$ cat config.mk
export PLATFORM = asap7
export DESIGN_NAME = register_file
export DESIGN_NICKNAME = d
export VERILOG_FILES = /design/src/rtl/register_file.sv
export SDC_FILE = /design/constraint.sdc
export NUM_CORES = 1
export LEC_CHECK = 0
export BUFFER_PORTS_ARGS = -buffer_cell BUFx2_ASAP7_75t_R
export CORE_AREA = 2.5 2.5 24.5 24.7
export CORNER = TC
export CTS_CLUSTER_DIAMETER = 8
export DETAILED_ROUTE_END_ITERATION = 7
export DIE_AREA = 0 0 27 27.2
export GPL_TIMING_DRIVEN = 1
export PLACE_DENSITY = 0.69
export RECOVER_POWER = 50
export SYNTH_ARGS = -nofsm -noshare
export SYNTH_HDL_FRONTEND = slang
export SYNTH_SLANG_ARGS = --single-unit
$ cat constraint.sdc
# times in ps, capacitances in fF
create_clock -name clk -period 235 [get_ports clk]
set_input_delay 23.5 -clock clk [delete_from_list [all_inputs] [get_ports clk]]
set_output_delay 23.5 -clock clk [all_outputs]
set_load 2 [all_outputs]
$ cat src/rtl/register_file.sv
// General-purpose register file: DEPTH x WIDTH storage, one synchronous write
// port, two combinational read ports and a dedicated view of register 0.
module register_file #(
  parameter int unsigned WIDTH = 16,
  parameter int unsigned DEPTH = 16
) (
  input  logic                     clk,
  input  logic                     rst_n,
  input  logic                     we,
  input  logic [$clog2(DEPTH)-1:0] sel_in,
  input  logic [$clog2(DEPTH)-1:0] sel_o1,
  input  logic [$clog2(DEPTH)-1:0] sel_o2,
  input  logic [WIDTH-1:0]         in,
  output logic [WIDTH-1:0]         o0,
  output logic [WIDTH-1:0]         o1,
  output logic [WIDTH-1:0]         o2
);

  logic [WIDTH-1:0] r_regs [DEPTH];

  // Register 0 is ordinary storage; reads never bypass a same-cycle write.
  always_ff @(posedge clk or negedge rst_n) begin
    if (!rst_n) begin
      r_regs <= '{default: '0};
    end else if (we) begin
      r_regs[sel_in] <= in;
    end
  end

  always_comb begin
    o0 = r_regs[0];
    o1 = r_regs[sel_o1];
    o2 = r_regs[sel_o2];
  end

endmodule

# [Yosys cells after proc, flatten, opt, wreduce, memory -nomap -nowiden]
# Index checks and enable logic that the tools add are counted.
[totals] regBits=256 in_bits=31
[op_classes] magnitude_cmp=4 n_mux=9 bitwise_logic=3 n_reduce_logical=1
[op_table] op="$bwmux W256" count=1
[op_table] op="$bmux W16 S4" count=2
[op_table] op="$mux W16" count=5
[op_table] op="$demux W16 S4" count=1
[op_table] op="$ge A5 B5 Y1 const B" count=3
[op_table] op="$not A4 Y5" count=3
[op_table] op="$lt A5 B1 Y1 const B" count=1
[op_table] op="$logic_and A1 B1 Y1" count=1

# [Depth between registers and ports, before layout]
# Gate-level depths: netlist of the first run.
[logic_depth] ltp_word=6 ltp_mapped=7

# [Worst setup path after synthesis of the first run]
# OpenSTA, ideal clock, no wires.
[synth_path] kind="input port to output port" from="input port sel_o1[1]" to="output port o1[0]" t_arrival_ps=190.2 slack_ps=21.3 path_stages=7 n_path_buf=3 path_cell_list="BUFx6f > BUFx12f > BUFx12f > NAND2x1 > OA211x2 > OA33x2 > AND2x4"
[synth_between] elab_chain_cells=4
[synth_rtl] element="start, declared" line="11" source="input logic [$clog2(DEPTH)-1:0] sel_o1,"
[synth_rtl] element="$not A4 Y5 (implied by the code)" line="32" source="o1 = r_regs[sel_o1];"
[synth_rtl] element="$bmux W16 S4" line="32"
[synth_rtl] element="$mux W16 (implied by the code) (2 in a row)" line="32"
[synth_rtl] element="end, declared" line="15" source="output logic [WIDTH-1:0] o1,"
# No other way between the ends. The select of a mux whose other input is x is not followed.

# [Final worst setup path of the first run]
[layout_path] from="register r_regs[130] in the netlist's numbering" to="output port o1[2]"
[layout_between] elab_chain_cells=3
[layout_rtl] element="start, declared" line="19" source="logic [WIDTH-1:0] r_regs [DEPTH];"
[layout_rtl] element="start signal, assigned by index" line="26" source="r_regs[sel_in] <= in;"
[layout_rtl] element="$bmux W16 S4" line="32"
[layout_rtl] element="$mux W16 (implied by the code) (2 in a row)" line="32"
# No other way between the ends. The select of a mux whose other input is x is not followed.

==> results.toml, run 1 <==
[final_layout]
final_net_count = 2151
final_layout_size_suffix_gt1_frac = 0.410
fillerInstances = 2550
num_antenna_cells = 0
area.growth.synth_to_final_pct = 15.6
post-route-util = 0.576
final_area_sq_um = 276

[place]
dp_hpwl_um = 4270
pre_cts_slack_ps = -22.0
port_buffers = 78
gp_congestion = 0.594
place_area_sq_um = 255

[floorplan]
rows = 81
coreArea_sq_um = 479
ioPinCount = 79
initial_core_util = 0.498
dieArea_sq_um = 734
die_h_um = 27.2
die_x_um = 27

[setup_path]
crit_end = "o1[2]"
arrival_ps = 304
end_kind = "primary output"
rr_worst_depth = 4
slowest_delay_ps = 70
worstReg2RegStart = "r_regs[18]"
path_class = "reg -> out"
r2r_setup_slack_ps = 69
worst_path_max_delay_cell = "DFFASRHQNx1"
worstPathCellList = "NAND2x1 > OA211x2 > OA33x2 > AND2x4 > BUFx6f"
cp_data_required_time_ps = 212
r2r-end = "r_regs[18]"
crit_start = "r_regs[130]"
cp_max_fo = 3
startpoint_type = "flop"

[clock_tree]
cts_num_sinks = 256
clk_latency_ps = 95
cts_tree = "built"
cts.clk_slew.worst_paths_ps = 16
cts-root-buf = "BUFx8"
numCtsBuffers = 23
clockBufferDepth = 3
htreeDepth = 1

[logic_synthesis]
netlist_instances = 1723
synthAdderAreaFrac = 0
synth_top_cell_area_share = 0.406
synth_top_area_cell = "DFFASRHQNx1"
synth-compound-area-share = 0.268
ys_top_cells_by_area = "DFFASRHQNx1 (41%), NAND2x1 (15%), OA211x2 (13%)"
ys_warn_count = 1
ys_seq_area_frac = 0.406
synth.avg_cell_area_sq_um = 0.139
synth_comb_area_leader = "compound AO/OA/AOI/OAI gates"
ys_ff_latch = 256
synth_cell_types = 24
synthesis.area_sq_um = 239
synth_simple_gate_area_frac = 0.221
synthXorXnorAreaFrac = 0

[route]
drt_iter0_markers = 578
dr.pass1.iters = 4
finalWirelength_um = 6210
vias_per_cell = 7.88
vias = 18100
drc_errors = 0
routedWlPerCell_um = 2.70
antenna_left = 0

[grt]
grt_pass1_vias = 15600
track_usage = 0.0978
grt_max_degree = 53
grt_pass1_wl_um = 9160
grt-ovfl-total = 0

[status]
violations = "negative setup slack"
status = "finished, violations left"

[timing]
rsz0062_at_grt = "true"
setup_violations = 35
setup_ws_ps = -92.7
fin_skew_ps = 0
final_max_slew_viol_count = 0
final.min_clock_period_ps = 328
worst_slew_pin_slew_ps = 205
fin_crit_sh = 1.39
finalHoldViolations = 0
slew_headroom = 0.358
fmaxAchievable_mhz = 3050

[power_and_ir_drop]
leakage_nw = 201
ir_drop_mv = 11.6
power_density_nw_per_um2 = 17300
total_power_mw = 4.77

[min_path]
hold_class = "in -> reg"

[flow_run]
drv_cap = 0
through the flow:
stage	instances	TNS, ps	hold WS, ps
4_1_cts	2275	-2895	1.13
5_1_grt	2298	-3077	3.54
3_3_place_gp	2141	-564	26.7
3_5_place_dp	2141	-564	26.9
6_report	2298	-2783	4.97
2_1_floorplan	1978	0	2.34
routing by layer:
metal	global-route usage	up-vias	wire (um)
M5	0.0175	0	176
M4	0.0225	146	764
M3	0.209	1340	3150
M6	0	0	0
M1	-	6459	-
M7	0	-	0
M2	0.224	10200	2120
critical path: cells and delay by family (launching register included):
family          cells  cell delay (ps)
simple gates        2               37
flops               1               70
compound gates      2               81
buf+inv             1               18
flip-flops by register name, summed over array words and instances (netlist names):
name / count
o0: 16
r_regs: 240
Yosys cell counts:
cell type,n
AND2x4,32
BUFx2,102
OR4x1,4
OR3x1,1
TIEHIx1,1
OA33x2,64
DFFASRHQNx1,256
OR2x2,4
OA211x2,256
INVx2,1
AND3x4,4
OA21x2,160
AND5x2,1
BUFx12f,22
AND4x2,1
NOR2x1,97
BUFx4f,6
BUFx3,40
INVx1,136
OR5x1,5
BUFx6f,11
NAND2x1,422
AO21x1,96
AND2x2,1
how the worst min path moves through the flow:
stage,startpoint,end,slack [ps],cells after the start
floorplan,rst_n,o0[0],2,0
global placement,rst_n,r_regs[149],27,1
global route,in[13],r_regs[141],4,4
detailed placement,rst_n,r_regs[149],27,1
CTS,in[0],r_regs[224],1,3
finish,in[13],r_regs[141],5,4
logic make-up after synthesis:
| group | count (synthesis) |
|---|---|
| other | 1 |
| AOI/OAI and AO/OA | 576 |
| buffers and inverters | 318 |
| and+or+nand+nor | 572 |
| DFF | 256 |
layout make-up:
type	count	area, sq um	share of cell area
clock buffer	23	6.94	0.0251
tie	256	11.2	0.0405
inverter	137	6.25	0.0227
sequential	256	97.0	0.351
clock inverter	18	3.73	0.0135
timing repair buffer	298	30.2	0.109
tap	162	4.72	0.0171
multi-input combinational	1148	116	0.420
where the power goes:
group	switching [mW]	internal [mW]	total, mW
Combinational	0.658	0.936	1.59
Sequential	0.292	1.57	1.86
Clock	0.624	0.688	1.31
Total	1.57	3.19	4.77
cell usage in the layout (no fill, tap or decap):
| cell | count |
|---|---|
| DFFASRHQNx1 | 256 |
| INVx11 | 1 |
| AND2x4 | 32 |
| BUFx8 | 3 |
| BUFx24 | 2 |
| AND4x2 | 1 |
| OR2x2 | 4 |
| INVx1 | 119 |
| INVx8 | 4 |
| CKINVDCx8 | 1 |
| BUFx6f | 68 |
| INVx2 | 18 |
| BUFx3 | 108 |
| BUFx2 | 111 |
| AO21x1 | 96 |
| CKINVDCx10 | 1 |
| CKINVDCx6p67 | 3 |
| INVx5 | 1 |
| INVx4 | 3 |
| INVx6 | 2 |
| AND5x1 | 1 |
| BUFx16f | 20 |
| OR4x1 | 4 |
| OA33x2 | 64 |
| CKINVDCx5p33 | 2 |
| NOR2x1 | 97 |
| OR5x1 | 5 |
| OA21x2 | 160 |
| AND2x2 | 1 |
| BUFx10 | 9 |
| NAND2x1 | 422 |
| OA211x2 | 256 |
| OR3x1 | 1 |
| TIEHIx1 | 256 |
| AND3x1 | 4 |
what timing repair did:
action / in CTS / in global routing
hold endpoints to repair: 512 / 1
gates cloned: 0 / 0
setup buffers: 57 / 23
hold buffers: 40 / 1
resized for setup: 118 / 15
pin swaps: 110 / 43
setup endpoints to repair: 43 / 48
No activity file was read; power rests on OpenSTA's default activity.
==> run 2, diff against run 1 <==
Settings changed: PLACE_DENSITY 0.69 to 0.72.
Clock period 235 ps to 400 ps, I/O delays scaled along.
==> results.toml, run 2 (synthesized netlist as in run 1, its figures left out) <==
[grt]
track_usage = 0.0956
grt_pass1_vias = 15200
grt_max_degree = 90
grt_pass1_wl_um = 8940
grt-ovfl-total = 0

[clock_tree]
cts-root-buf = "BUFx8"
cts_tree = "built"
numCtsBuffers = 23
cts_hold_buf = 19
cts_num_sinks = 256
clk_latency_ps = 94
htreeDepth = 1
cts.clk_slew.worst_paths_ps = 15
clockBufferDepth = 3
postCtsSetupBuffers = 0

[route]
vias = 17600
vias_per_cell = 8.22
drc_errors = 0
finalWirelength_um = 6050
routedWlPerCell_um = 2.82
drt_iter0_markers = 632
dr.pass1.iters = 4
antenna_left = 0

[flow_run]
drv_cap = 0

[final_layout]
layout_commonest_cell = "NAND2x1"
fillerInstances = 2441
largest_reg_flops = 240
area.growth.synth_to_final_pct = 7.94
final_cell_mix = "NAND2x1 (422), OA211x2 (256), DFFASRHQNx1 (256), TIEHIx1 (256), OA21x2 (160)"
final_net_count = 1995
final_layout_size_suffix_gt1_frac = 0.356
num_antenna_cells = 0
finish.cell_count_without_fillers = 2143
top_register = "r_regs"

[timing]
final.min_clock_period_ps = 354
setup_violations = 0
finalHoldViolations = 0
worst_slew_pin_slew_ps = 466
final_max_slew_viol_count = 186
fin_crit_sh = 0.886
fmaxAchievable_mhz = 2820
rsz0062_at_grt = "false"
fin_skew_ps = 0
slew_headroom = -0.457
fin_setup_tns_ps = 0

[place]
gp_congestion = 0.577
dp.cells = 2082
dp_hpwl_um = 3880
port_buffers = 78

[setup_path]
end_kind = "primary output"
arrival_ps = 314
cp_max_fo = 64
path_class = "in -> out"
r2r-end = "r_regs[90]"
r2r_setup_slack_ps = 262
worstReg2RegStart = "r_regs[90]"
cp_data_required_time_ps = 360
rr_worst_depth = 2
startpoint_type = "input pin"

[min_path]
min_from = "in[12]"
hold_class = "in -> reg"
holdPathEnd = "r_regs[124]"
min_delay_path_depth = 3

[floorplan]
die_x_um = 27
coreArea_sq_um = 479
rows = 81
ioPinCount = 79
initial_core_util = 0.498
die_h_um = 27.2
dieArea_sq_um = 734

[power_and_ir_drop]
ir_drop_mv = 7.22
power_density_nw_per_um2 = 10400
leakage_nw = 174

[status]
status = "finished, violations left"
violations = "max-slew violations"
==> run 2: changes by cell type in the layout (fill, tap and decap cells not counted), moves of 3 or more <==
cell	delta
BUFx10	-7
BUFx2	-12
BUFx3	-87
BUFx6f	-46
BUFx8	+4
CKINVDCx6p67	-3
INVx1	+15
INVx2	-15
INVx3	+5
==> run 2: power by group <==
group	internal, mW	switching, mW
Clock	0.443	0.340
Sequential	0.923	0.174
Combinational	0.447	0.355
==> run 2: cell type report <==
cell class	instances	area (sq um)	area share
timing repair buffer	142	12.3	0.0476
multi-input combinational	1148	116	0.451
tap	162	4.72	0.0183
tie	256	11.2	0.0434
clock buffer	29	8.05	0.0312
inverter	137	6.04	0.0234
sequential	256	97.0	0.376
clock inverter	13	2.23	0.00865
==> run 2: stage by stage <==
step / util / cell area, sq um / hold slack, ps / setup WS (ps) / power, mW
2_1_floorplan: - / 250 / 18.8 / 153 / 1.79
3_3_place_gp: 0.515 / 247 / 63.3 / 72.4 / 1.89
3_5_place_dp: 0.515 / 247 / 63.3 / 70.9 / 1.90
4_1_cts: 0.540 / 259 / 2.71 / 50.9 / 2.68
5_1_grt: 0.538 / 258 / 6.40 / 43.0 / 2.76
6_report: 0.538 / 258 / 10.4 / 45.7 / 2.68
==> run 2: worst max path at each step <==
stage	start	endpoint	slack [ps]	depth (start not counted)
2_1_floorplan	sel_o1[1]	o1[0]	153	7
3_3_place_gp	sel_o2[1]	o2[0]	72	7
3_5_place_dp	sel_o2[1]	o2[0]	71	7
4_1_cts	r_regs[15]	o2[15]	51	5
5_1_grt	r_regs[15]	o2[15]	43	5
6_report	sel_o2[0]	o2[11]	46	6
==> run 2: metal layers <==
layer  vias up  track usage  wire length (um)
M1        6148            -                 -
M5           0       0.0183               194
M4         156       0.0272               841
M3        1403        0.198              2980
M2        9916        0.221              2030
M6           0            0                 0
M7           -            0                 0
==> run 2: critical path, stage by stage <==
cell and delay (ps):
BUFx2 18, BUFx3 54, OA211x2 82, OA33x2 42
AND2x4 22, BUFx2 21
